**config.mk**
```make
export PLATFORM = asap7
export DESIGN_NAME = bp_update_ctrl
export DESIGN_NICKNAME = d
export VERILOG_FILES = /design/src/rtl/bp_pkg.sv /design/src/rtl/bp_track_stage.sv /design/src/rtl/bp_update_ctrl.sv
export SDC_FILE = /design/constraint.sdc
export NUM_CORES = 1
export LEC_CHECK = 0
export BUFFER_PORTS_ARGS = -buffer_cell BUFx2_ASAP7_75t_R
export CORE_ASPECT_RATIO = 0.75
export CORE_MARGIN = 2
export CORE_UTILIZATION = 25
export CORNER = BC
export DETAILED_ROUTE_END_ITERATION = 10
export SYNTH_ARGS = -nofsm -noshare
export SYNTH_HDL_FRONTEND = slang
export SYNTH_SLANG_ARGS = --single-unit
```
**constraint.sdc**
```tcl
# times in ps, capacitances in fF
create_clock -name clk -period 305 [get_ports clk]
set_input_delay 45.75 -clock clk [delete_from_list [all_inputs] [get_ports clk]]
set_output_delay 45.75 -clock clk [all_outputs]
set_load 3 [all_outputs]
```
**src/rtl/bp_pkg.sv**
```systemverilog
// Shared types and constants for the branch-predictor update controller.
package bp_pkg;

    typedef enum logic [0:0] {
        NORMAL  = 1'b0,
        RECOVER = 1'b1
    } bp_state_e;

    localparam logic [31:0] PC_STEP            = 32'd4;
    localparam int          DEFAULT_ENTRY_BITS = 4;

    typedef struct packed {
        logic        valid;
        logic        pred;
        logic [31:0] ptgt;
        logic [31:0] pc;
    } bp_stage_t;

endpackage

```
**src/rtl/bp_track_stage.sv**
```systemverilog
// One pipeline tracking register (D or E) for predictor metadata: hold, flush or load.
module bp_track_stage
    import bp_pkg::*;
(
    input  logic      clk,
    input  logic      reset_i,
    input  logic      hold_i,
    input  logic      flush_i,
    input  bp_stage_t load_i,
    output bp_stage_t stage_o
);

    bp_stage_t stage_q;

    // Flush beats hold so a misprediction always kills wrong-path entries.
    always_ff @(posedge clk) begin
        if (reset_i) begin
            stage_q <= '0;
        end else if (flush_i) begin
            stage_q.valid <= 1'b0;
        end else if (!hold_i) begin
            stage_q <= load_i;
        end
    end

    assign stage_o = stage_q;

endmodule

```
**src/rtl/bp_update_ctrl.sv**
```systemverilog
// Branch predictor update/recovery controller with a NORMAL/RECOVER FSM.
// Optional statistics counters (BrCount, MissCount) enabled by macro BP_STATS_EN.
module bp_update_ctrl
    import bp_pkg::*;
#(
    parameter int ENTRY_BITS = DEFAULT_ENTRY_BITS
) (
    input  logic                  clk,
    input  logic                  RESET,
    input  logic [31:0]           PC_F,
    input  logic                  PrPCSrc_F,
    input  logic [31:0]           PrALUResult_F,
    input  logic                  Stall,
    input  logic                  Branch_E,
    input  logic                  PCSrc_E,
    input  logic [31:0]           ALUResult_E,
    output logic [ENTRY_BITS-1:0] PC_E,
    output logic                  WE_PrPCSrc,
    output logic                  WE_PrALUResult,
    output logic                  Flush_BP,
    output logic                  Redirect_Valid,
    output logic [31:0]           Redirect_PC
`ifdef BP_STATS_EN
    ,
    output logic [31:0]           BrCount,
    output logic [31:0]           MissCount
`endif
);

    bp_stage_t dStage;
    bp_stage_t eStage;
    bp_stage_t fetchLoad;
    bp_state_e state_q;

    logic act;
    logic actual;
    logic dirMiss;
    logic tgtMiss;
    logic miss;

    assign fetchLoad = '{valid: 1'b1, pred: PrPCSrc_F, ptgt: PrALUResult_F, pc: PC_F};

    bp_track_stage uStageD (
        .clk     (clk),
        .reset_i (RESET),
        .hold_i  (Stall),
        .flush_i (miss),
        .load_i  (fetchLoad),
        .stage_o (dStage)
    );

    bp_track_stage uStageE (
        .clk     (clk),
        .reset_i (RESET),
        .hold_i  (Stall),
        .flush_i (miss),
        .load_i  (dStage),
        .stage_o (eStage)
    );

    // Resolution is gated by RESET so a reset cycle never writes the predictor.
    assign act     = eStage.valid & (Branch_E | eStage.pred) & ~Stall
                   & (state_q == NORMAL) & ~RESET;
    assign actual  = Branch_E & PCSrc_E;
    assign dirMiss = eStage.pred != actual;
    assign tgtMiss = eStage.pred & actual & (eStage.ptgt != ALUResult_E);
    assign miss    = act & (dirMiss | tgtMiss);

    assign PC_E           = eStage.pc[ENTRY_BITS+1:2];
    assign WE_PrPCSrc     = act;
    assign WE_PrALUResult = act & actual & (~eStage.pred | tgtMiss);
    assign Flush_BP       = miss;
    assign Redirect_Valid = miss;
    assign Redirect_PC    = !miss ? 32'd0
                          : (actual ? ALUResult_E : eStage.pc + PC_STEP);

    // RECOVER lasts exactly one cycle, covering the bubble left by the flush.
    always_ff @(posedge clk) begin
        if (RESET) begin
            state_q <= NORMAL;
        end else begin
            case (state_q)
                NORMAL:  state_q <= miss ? RECOVER : NORMAL;
                RECOVER: state_q <= NORMAL;
                default: state_q <= NORMAL;
            endcase
        end
    end

`ifdef BP_STATS_EN
    logic [31:0] brCount_q;
    logic [31:0] missCount_q;

    always_ff @(posedge clk) begin
        if (RESET) begin
            brCount_q   <= '0;
            missCount_q <= '0;
        end else begin
            if (act && Branch_E && brCount_q != 32'hFFFF_FFFF) begin
                brCount_q <= brCount_q + 32'd1;
            end
            if (miss && missCount_q != 32'hFFFF_FFFF) begin
                missCount_q <= missCount_q + 32'd1;
            end
        end
    end

    assign BrCount   = brCount_q;
    assign MissCount = missCount_q;
`endif

endmodule

```
==> results of run 1 <==
==> routing by layer <==
| metal | global-route usage | routed length [um] |
|---|---|---|
| M2 | 0.132 | 1240 |
| M3 | 0.115 | 1460 |
| M4 | 0.0326 | 349 |
| M5 | 0.0235 | 205 |
| M6 | 0 | 0 |
| M7 | 0 | 0 |
==> placed cells by master (no fill, tap or decap), types with 25 or more instances in the layout <==
master,count
BUFx3_ASAP7_75t_R,98
OR4x1_ASAP7_75t_R,29
AND2x2_ASAP7_75t_R,71
AND3x1_ASAP7_75t_R,31
DFFHQNx1_ASAP7_75t_R,133
AOI221x1_ASAP7_75t_R,130
AO21x1_ASAP7_75t_R,25
BUFx2_ASAP7_75t_R,118
BUFx6f_ASAP7_75t_R,44
NOR2x1_ASAP7_75t_R,75
==> registers in the layout (all words and copies together) (netlist names) <==
name / cells
state_q: 1
uStageD.stage_o: 66
uStageE.stage_o: 66
==> area by class of cell <==
class / count / area [sq um] / area share
inverters: 17 / 0.802 / 0.00577
repair buffers: 260 / 23.6 / 0.170
multi-input cells: 494 / 63.5 / 0.456
flip-flops and latches: 133 / 38.8 / 0.279
clock buffers: 21 / 6.53 / 0.0470
clock inverters: 11 / 2.03 / 0.0146
well taps: 132 / 3.85 / 0.0277
==> worst max-delay path by stage <==
stage,endpoint,start
after floorplan,Redirect_PC[24],uStageE.stage_o[5]
after global placement,Redirect_PC[30],ALUResult_E[4]
after detailed placement,Redirect_PC[30],ALUResult_E[4]
after CTS,Redirect_PC[28],uStageE.stage_o[2]
after global routing,Redirect_PC[28],uStageE.stage_o[2]
final,Redirect_PC[19],uStageE.stage_o[42]
==> critical path, cell delays in order (launching register included) <==
cell and delay, ps:
DFFHQNx1_ASAP7_75t_R 44, XNOR2x2_ASAP7_75t_R 29, OR4x1_ASAP7_75t_R 27, OR4x1_ASAP7_75t_R 27, OR4x2_ASAP7_75t_R 37, NAND2x2_ASAP7_75t_R 17
INVx4_ASAP7_75t_R 12, OA211x2_ASAP7_75t_R 33, BUFx6f_ASAP7_75t_R 15
==> power by group <==
group / switching (W) / internal (W)
Sequential: 0.0000365 / 0.000713
Combinational: 0.000163 / 0.000166
Clock: 0.000363 / 0.000646
==> kinds of logic after synthesis <==
group                     after synthesis
buffers and inverters                  94
AOI/OAI and AO/OA                     192
and+or+nand+nor                       271
xor gates and xnor gates               30
DFF                                   133
==> what timing repair did <==
| action | CTS | global route |
|---|---|---|
| pin swaps | 34 | 18 |
| endpoints found under the hold margin | 13 | 0 |
| setup endpoints to repair | 35 | 35 |
| resized for setup | 85 | 22 |
| hold buffers | 13 | 0 |
| setup buffers | 24 | 7 |
| gates cloned | 4 | 0 |
==> metrics by stage <==
stage | area, sq um | utilization | hold slack (ps) | setup WS, ps | setup TNS [ps]
2_1_floorplan | 109 | - | 39.4 | 14.7 | 0
3_3_place_gp | 123 | 0.288 | 41.1 | -3.03 | -13.4
3_5_place_dp | 123 | 0.288 | 40.5 | -5.13 | -41.3
4_1_cts | 138 | 0.322 | 0.0297 | -45.3 | -1195
5_1_grt | 139 | 0.325 | 0.575 | -49.6 | -1390
6_report | 139 | 0.325 | 2.72 | -44.5 | -1204
==> out/results.md, run 1 <==
| Parameter | Reported | Unit |
|:---|:---|:---|
| Remaining Overflow, GRT | 0 | - |
| Endpoint of the most critical register-to-register path | uStageD.stage_o[56] | - |
| Routability congestion estimate from global placement | 0.575 | - |
| Root buffer selected by CTS | BUFx8_ASAP7_75t_R | - |
| Vertical extent of the die | 22.0 | um |
| Count of cells along the worst register-to-register path | 10 | - |
| Sequential share of the synthesized area | 0.357 | - |
| Area added between synthesis and finish | 28.0 | % |
| Detail-routed net length per standard cell | 3.05 | um |
| First-pass GRT wire length | 4670 | um |
| Clock Skews | 5.66 | ps |
| Worst reg2reg startpoint | uStageE.stage_o[42] | - |
| Max-slew violation total from the final report | 0 | - |
| Most used standard cells in the synthesized netlist | DFFHQNx1_ASAP7_75t_R, AOI221x1_ASAP7_75t_R, AND2x2_ASAP7_75t_R | - |
| Endpoint required time on the critical path | 259 | ps |
| Netlist cell types | 32 | - |
| Average instance area after synthesis | 0.151 | sq um |
| TritonCTS clock tree | built | - |
| Time the final worst path needs with I/O delays and setup | 350 | ps |
| Clock sink total | 133 | - |
| Die Span X | 28.1 | um |
| Min-Delay Startpoint | PrALUResult_F[3] | - |
| Number of buffers added by the clock tree synthesis step | 17 | - |
| Fillers | 1,854 | - |
| Clock Latency Late Sink | 60 | ps |
| Most area-consuming cells after synthesis | DFFHQNx1_ASAP7_75t_R, AOI221x1_ASAP7_75t_R, AND2x2_ASAP7_75t_R, NOR2x1_ASAP7_75t_R, BUFx2_ASAP7_75t_R | - |
| Count of TritonRoute iterations in the first routing pass | 4 | - |
| Kind of path behind the tightest hold check | in -> reg | - |
| Overall power after layout | 0.00209 | W |
| Count of standard-cell rows | 66 | - |
| Max VDD drop | 6.08 | mV |
| Filler-free cell count of the finished design | 1,068 | - |
| Deepest level of the CTS H-tree | 4 | - |
| Maximum clock insertion buffer count | 2 | - |
| Average via count per standard cell | 7.70 | - |
| Violated checks | negative setup slack | - |
| Instance count after placement with tap cells included | 989 | - |
| Worst Hold Path Cells | 3 | - |
| Area fraction of the dominant cell type after synthesis | 0.357 | - |
| Standard cell core area | 427 | sq um |
| Residual DRC | 0 | - |
| Number of antenna-violating nets in the routed design | 0 | - |
| Half-perimeter wire length after detailed placement | 2460 | um |
| Clock-pin slew of the registers on the worst-case setup and hold paths | 11 | ps |
| Slew at the pin with the worst max-slew slack | 226 | ps |
| Compound-Gate Fraction of Synth Area | 0.305 | - |
| Number of nets in the layout | 1,025 | - |
| Quantity of I/O buffers inserted on ports | 141 | - |
| Simple-gate area share of the yosys netlist | 0.225 | - |
| Tot GR Track Use | 0.0617 | - |
| Nature of the critical path endpoint | output pin | - |
| Fraction of final layout cells with drive strength greater than 1 | 0.467 | - |
| Kind of launch point of the worst setup path | flip-flop | - |
| Flops & latches, synth | 133 | - |
| Hold-critical path endpoint | uStageD.stage_o[35] | - |
| Cell type contributing the most total cell area after synthesis | DFFHQNx1_ASAP7_75t_R | - |
| Asr flop ratio synth | 0 | - |
| Most frequent cell after synthesis | DFFHQNx1_ASAP7_75t_R | - |
| Iter 0 DRT Violations | 181 | - |
| Max-capacitance violation count | 0 | - |
| Setup repair after global routing missed its margin | yes | - |
| Final setup fails | 35 | - |
| Min setup slack post-route | -44.5 | ps |
| Maximum clock rate | 2.86 | GHz |
| Rel. slew slack | 0.294 | - |
| Top-Level Pins | 142 | - |
| Hold Violations, Final | 0 | - |
| N_diodes | 0 | - |
| Post-Syn Nets | 822 | - |
| Crit share post-route | 1.15 | - |
| Number of standard cells after synthesis | 720 | - |
| Via count of the first global-routing pass | 7,610 | - |
| Leakage power | 86.1 | nW |
| Largest fanout on the critical path | 8 | - |
| Post-synthesis adder-cell area fraction | 0 | - |
| Critical path start-end classification | reg -> out | - |
| Total wire length after detailed routing | 3250 | um |
| Run status | complete, but fails checks | - |
| Syn. warnings | 1 | - |
| Critical path arrival | 304 | ps |
| Maximum number of pins on one net before global-route repair | 90 | - |
| Xor/xnor share of the synthesized area | 0.0443 | - |
| Netlist area before placement | 109 | sq um |
| Largest family of logic cells by synthesized area | compound AO/OA/AOI/OAI gates | - |
| Power density relative to cell area | 15,000 | nW/um^2 |
| Worst reg-to-reg setup slack | 1 | ps |
| Die ar. | 619 | sq um |
| Primary flip-flop cell chosen by synthesis mapping | DFFHQNx1_ASAP7_75t_R | - |
| Vias after detailed routing | 8,225 | - |
| Initial Utilization | 0.254 | - |
No activity file was read; power rests on OpenSTA's default activity.
==> inputs of run 2 (changes only) <==
Clock period 305 ps to 310 ps, I/O delays scaled along.
==> run 2 against run 1 <==
Effect of this change: the run still ends with negative setup slack unresolved; critical path depth did not move; die area did not move; worst hold slack improved by 0.98 ps; clock skew fell by 0.88 ps; non-clock buffer count fell by 27; total power fell by 4.5%; clock power fell by 7%; global-route usage barely moved.
==> out/results.md, run 2 (synthesized netlist as in run 1, its figures left out) <==
| Parameter | Reported | Unit |
|:---|:---|:---|
| Run status | complete, but fails checks | - |
| Violated checks | negative setup slack | - |
| Root buffer selected by CTS | BUFx8_ASAP7_75t_R | - |
| Routed length on M4 | 345 | um |
| Time the final worst path needs with I/O delays and setup | 349 | ps |
| Endpoint required time on the critical path | 264 | ps |
| Maximum clock rate | 2.87 | GHz |
| Number of buffers added by the clock tree synthesis step | 17 | - |
| Count of cells along the worst register-to-register path | 9 | - |
| Average via count per standard cell | 7.77 | - |
| Commonest cells after routing, fill and taps aside | DFFHQNx1_ASAP7_75t_R, AOI221x1_ASAP7_75t_R, BUFx2_ASAP7_75t_R | - |
| Setup repair after global routing missed its margin | yes | - |
| Nature of the critical path endpoint | output pin | - |
| Rel. slew slack | 0.478 | - |
| Overall power after layout | 0.00200 | W |
| Detail-routed net length per standard cell | 3.10 | um |
| Critical path start-end classification | reg -> out | - |
| Half-perimeter wire length after detailed placement | 2480 | um |
| DP Area | 122 | sq um |
| Power density relative to cell area | 14,800 | nW/um^2 |
| Maximum number of pins on one net before global-route repair | 98 | - |
| Quantity of I/O buffers inserted on ports | 141 | - |
| Critical Path Sink | Redirect_PC[18] | - |
| Min setup slack post-route | -38.6 | ps |
| Max-capacitance violation count | 0 | - |
| Total length of routed M3 wires | 1410 | um |
| Clock power share | 0.472 | - |
| Max VDD drop | 6.13 | mV |
| Worst Hold Path Cells | 3 | - |
| Deepest level of the CTS H-tree | 4 | - |
| Count of standard-cell rows | 66 | - |
| Kind of launch point of the worst setup path | flip-flop | - |
| Final instance area | 135 | sq um |
| Clock-pin slew of the registers on the worst-case setup and hold paths | 12 | ps |
| First-pass GRT wire length | 4650 | um |
| Clock Latency Late Sink | 60 | ps |
| Clock Skews | 4.78 | ps |
| Endpoint of the most critical register-to-register path | uStageD.stage_o[4] | - |
| Die Span X | 28.1 | um |
| Start point of the critical path | uStageE.stage_o[6] | - |
| Top-Level Pins | 142 | - |
| Standard cell core area | 427 | sq um |
| Design internal power | 0.00146 | W |
| Final setup fails | 35 | - |
| Clock sink total | 133 | - |
| Net Switching | 0.000538 | W |
| Tot GR Track Use | 0.0616 | - |
| Total routed wire length on the M2 layer | 1240 | um |
| Worst reg-to-reg setup slack | 18 | ps |
| Min-Delay Startpoint | PC_F[14] | - |
| Max-slew violation total from the final report | 0 | - |
| Initial Utilization | 0.254 | - |
| Routability congestion estimate from global placement | 0.582 | - |
| Slew at the pin with the worst max-slew slack | 167 | ps |
| Hold Violations, Final | 0 | - |
| Leading cell type in the layout, fill and taps excluded | DFFHQNx1_ASAP7_75t_R | - |
| Largest fanout on the critical path | 6 | - |
| Number of nets in the layout | 997 | - |
| Maximum clock insertion buffer count | 2 | - |
| Iter 0 DRT Violations | 149 | - |
| Residual DRC | 0 | - |
| Crit share post-route | 1.12 | - |
| Fraction of final layout cells with drive strength greater than 1 | 0.452 | - |
| Part of the power in registers | 0.370 | - |
| Count of TritonRoute iterations in the first routing pass | 4 | - |
| TritonCTS clock tree | built | - |
| Die ar. | 619 | sq um |
| Switching share of power | 0.270 | - |
| Worst reg2reg startpoint | uStageE.stage_o[36] | - |
| Area added between synthesis and finish | 24.5 | % |
| Fillers | 1,866 | - |
| Kind of path behind the tightest hold check | in -> reg | - |
| Vertical extent of the die | 22.0 | um |
| Via count of the first global-routing pass | 7,381 | - |
| N_diodes | 0 | - |
| Share of total power in combinational logic | 0.157 | - |
| Total wire length after detailed routing | 3220 | um |
| Number of antenna-violating nets in the routed design | 0 | - |
| Remaining Overflow, GRT | 0 | - |
| Critical path arrival | 302 | ps |
| Vias after detailed routing | 8,083 | - |
| Leakage power | 81.9 | nW |
run 2: cell count changes in the layout (fill, tap and decap cells not counted), sizes merged:
cell     previous run  this run
BUF               281       255
CKINVDC             4         2
INV                24        25
OR4                31        30
run 2: layout make-up:
class                   instances  area, sq um  share of cell area
flip-flops and latches        133         38.8               0.287
clock inverters                10         1.43              0.0106
well taps                     132         3.85              0.0285
repair buffers                233         20.9               0.154
inverters                      17        0.802             0.00593
clock buffers                  22         6.28              0.0465
multi-input cells             493         63.1               0.467
run 2: power groups by stage:
stage / clock (W) / combinational (W) / sequential, W
finish: 0.000942 / 0.000314 / 0.000739
global route: 0.000972 / 0.000328 / 0.000741
CTS: 0.000950 / 0.000310 / 0.000739
detailed placement: 0 / 0.000301 / 0.000755
global placement: 0 / 0.000301 / 0.000755
floorplan: 0 / 0.000213 / 0.000756
run 2: timing repair:
item	in CTS	in global routing
gates resized for setup	73	13
hold buffers	3	0
pin swaps	24	13
gates cloned	3	0
endpoints found under the hold margin	3	0
setup buffers	16	7
endpoints found under the setup margin	35	35
run 2: worst max-delay path: stages (launching register included):
cell	delay (ps)
DFFHQNx1_ASAP7_75t_R	37
OR5x1_ASAP7_75t_R	44
OR4x2_ASAP7_75t_R	42
BUFx6f_ASAP7_75t_R	17
OR4x1_ASAP7_75t_R	28
XOR2x2_ASAP7_75t_R	25
AO21x1_ASAP7_75t_R	17
AND2x2_ASAP7_75t_R	17
BUFx6f_ASAP7_75t_R	12
run 2: worst min path at each step:
stage                                to  slack [ps]
floorplan           uStageD.stage_o[31]          39
global placement    uStageD.stage_o[34]          41
detailed placement  uStageD.stage_o[29]          40
CTS                  uStageD.stage_o[3]         0.4
global route        uStageD.stage_o[12]           1
finish              uStageD.stage_o[14]           4
run 2: metrics by stage:
step                utilization  worst slack [ps]  TNS [ps]  cells  hold slack, ps
floorplan                     -              19.0         0    720            39.4
global route              0.316             -46.2     -1214   1040            1.00
CTS                       0.314             -41.0     -1061   1034           0.407
global placement          0.286             -1.07     -3.34    980            41.0
finish                    0.316             -38.6      -971   1040            3.70
detailed placement        0.286             -2.53     -10.8    980            40.5
run 2: layer usage:
metal | GRT usage | up-vias | share of wire
M5 | 0.0272 | 0 | 0.070
M4 | 0.0319 | 131 | 0.11
M1 | - | 3024 | -
M6 | 0 | 0 | 0
M2 | 0.133 | 4457 | 0.38
M3 | 0.111 | 471 | 0.44
M7 | 0 | - | 0
==> inputs of run 3 (changes only) <==
Settings changed: PLACE_DENSITY from default to 0.51.
Clock period 310 ps to 400 ps, I/O delays scaled along.
==> run 3 against run 2 <==
Effect of this change: the run still ends with negative setup slack unresolved; count of clock-buffer cells in the layout is 2 higher; final cell count is 6.9% lower; combinational power shrank 33%; sequential share of layout area increased by 2.0 points; sequential power down 21%; total power shrank 22%; critical endpoint is now Redirect_PC[23]; largest power group unchanged.
==> out/results.md, run 3 (synthesized netlist as in run 1, its figures left out) <==
| Parameter | Reported | Unit |
|:---|:---|:---|
| Run status | complete, but fails checks | - |
| Violated checks | negative setup slack | - |
| Critical path arrival | 342 | ps |
| Vertical extent of the die | 22.0 | um |
| Endpoint of the most critical register-to-register path | uStageD.stage_o[56] | - |
| Overall power after layout | 0.00156 | W |
| Via count of the first global-routing pass | 7,018 | - |
| Number of buffers added by the clock tree synthesis step | 17 | - |
| Iter 0 DRT Violations | 196 | - |
| Vias after detailed routing | 7,643 | - |
| Count of cells along the worst register-to-register path | 8 | - |
| Hold Violations, Final | 0 | - |
| Largest fanout on the critical path | 65 | - |
| Largest stage delay, worst path | 50 | ps |
| Count of TritonRoute iterations in the first routing pass | 4 | - |
| Critical path start-end classification | reg -> out | - |
| Root buffer selected by CTS | BUFx8_ASAP7_75t_R | - |
| Clock sink total | 133 | - |
| Area added between synthesis and finish | 16.4 | % |
| Maximum number of pins on one net before global-route repair | 118 | - |
| Filler-free cell count of the finished design | 968 | - |
| # hold bufs at CTS | 0 | - |
| Remaining Overflow, GRT | 0 | - |
| Quantity of I/O buffers inserted on ports | 141 | - |
| Setup repair after global routing missed its margin | no | - |
| Die ar. | 619 | sq um |
| Count of buffering cells on the critical path with inverters included | 2 | - |
| Tot GR Track Use | 0.0617 | - |
| N_diodes | 0 | - |
| Max-capacitance violation count | 0 | - |
| Time the final worst path needs with I/O delays and setup | 402 | ps |
| TritonCTS clock tree | built | - |
| Instance count after placement with tap cells included | 930 | - |
| Max-slew violation total from the final report | 0 | - |
| Number of antenna-violating nets in the routed design | 0 | - |
| Max VDD drop | 3.90 | mV |
| Final setup fails | 1 | - |
| Power density relative to cell area | 12,400 | nW/um^2 |
| Cell with the biggest individual delay on the critical path | DFFHQNx1_ASAP7_75t_R | - |
| Initial Utilization | 0.254 | - |
| Half-perimeter wire length after detailed placement | 2410 | um |
| Clock Skews | 4.90 | ps |
| Final instance area | 126 | sq um |
| Setup tns final | -1.68 | ps |
| Leading cell type in the layout, fill and taps excluded | BUFx2_ASAP7_75t_R | - |
| Maximum clock rate | 2.49 | GHz |
| Routability congestion estimate from global placement | 0.571 | - |
| Top-Level Pins | 142 | - |
| Deepest level of the CTS H-tree | 4 | - |
| Crit share post-route | 1.00 | - |
| Worst reg2reg startpoint | uStageE.stage_o[35] | - |
| Slew at the pin with the worst max-slew slack | 263 | ps |
| Standard cell core area | 427 | sq um |
| Rel. slew slack | 0.177 | - |
| Family of cells with the greatest summed delay on the critical path | simple AND/OR/NAND/NOR gates | - |
| Number of nets in the layout | 925 | - |
| Endpoint required time on the critical path | 340 | ps |
| Detail-routed net length per standard cell | 3.34 | um |
| Hold-critical path endpoint | uStageD.stage_o[10] | - |
| Maximum clock insertion buffer count | 2 | - |
| Residual DRC | 0 | - |
| Worst reg-to-reg setup slack | 73 | ps |
| Worst Hold Path Cells | 3 | - |
| Die Span X | 28.1 | um |
| Count of standard-cell rows | 66 | - |
| Clock-pin slew of the registers on the worst-case setup and hold paths | 11 | ps |
| First-pass GRT wire length | 4600 | um |
| Leakage power | 70.9 | nW |
| Fraction of final layout cells with drive strength greater than 1 | 0.408 | - |
| Total wire length after detailed routing | 3240 | um |
| Average via count per standard cell | 7.90 | - |
| Commonest cells after routing, fill and taps aside | BUFx2_ASAP7_75t_R, AOI221x1_ASAP7_75t_R, DFFHQNx1_ASAP7_75t_R | - |
| Nature of the critical path endpoint | output pin | - |
| Kind of path behind the tightest hold check | in -> reg | - |
| Min setup slack post-route | -1.68 | ps |
| CP Depth | 8 | - |
| DP Area | 118 | sq um |
| Kind of launch point of the worst setup path | flip-flop | - |
| Crit-path cells | AO22x1, OR5x1, OR4x1, OR4x2, NAND2x2, BUFx16f, AOI21x1, BUFx2 | - |
| Clock Latency Late Sink | 60 | ps |
| Min-Delay Startpoint | PC_F[10] | - |
## run 3: how the worst max path moves through the flow
stage                        start         endpoint  slack (ps)
2_1_floorplan             Branch_E  Redirect_PC[19]          84
3_3_place_gp        ALUResult_E[3]  Redirect_PC[30]          28
3_5_place_dp        ALUResult_E[3]  Redirect_PC[30]          25
4_1_cts        uStageE.stage_o[54]  Redirect_PC[26]        -0.2
5_1_grt         uStageE.stage_o[2]  Redirect_PC[28]           1
6_report       uStageE.stage_o[35]  Redirect_PC[23]          -2
## run 3: layout make-up
| cell class | count | area [sq um] |
|---|---|---|
| flip-flops and latches | 133 | 38.8 |
| clock buffers | 24 | 7.12 |
| inverters | 17 | 0.787 |
| clock inverters | 8 | 0.642 |
| repair buffers | 161 | 12.6 |
| multi-input cells | 493 | 62.5 |
| fillers | 1908 | 301 |
| well taps | 132 | 3.85 |
## run 3: worst min-delay path: cells and delay by family
family                 cells  cell delay, ps
AND/OR/NAND/NOR            1               6
AO/OA/AOI/OAI              1              10
buffers and inverters      1              11
## run 3: layer usage
layer / GRT usage / part of all wire / vias to the layer above / wire, um
M1: - / - / 2880 / -
M2: 0.138 / 0.41 / 4229 / 1320
M3: 0.0974 / 0.40 / 393 / 1280
M4: 0.0342 / 0.099 / 141 / 321
M5: 0.0380 / 0.096 / 0 / 311
M6: 0 / 0 / 0 / 0
M7: 0 / 0 / - / 0
## run 3: timing repair
item	4_1_cts	5_1_grt
hold endpoints to repair	0	0
endpoints found under the setup margin	19	15
resized for setup	7	6
pin swaps	1	2
setup buffers	2	4
## run 3: metrics by stage
step | utilization | worst slack (ps) | hold slack, ps
2_1_floorplan | - | 84.2 | 39.4
3_5_place_dp | 0.275 | 25.3 | 40.4
4_1_cts | 0.294 | -0.176 | 13.6
6_report | 0.296 | -1.68 | 16.7
3_3_place_gp | 0.275 | 28.2 | 40.9
5_1_grt | 0.296 | 1.37 | 13.8
## run 3: report_power, final
part / internal [W] / switching, W
sequential: 0.000545 / 0.0000378
combinational: 0.000104 / 0.000106
clock: 0.000520 / 0.000252
total: 0.00117 / 0.000396
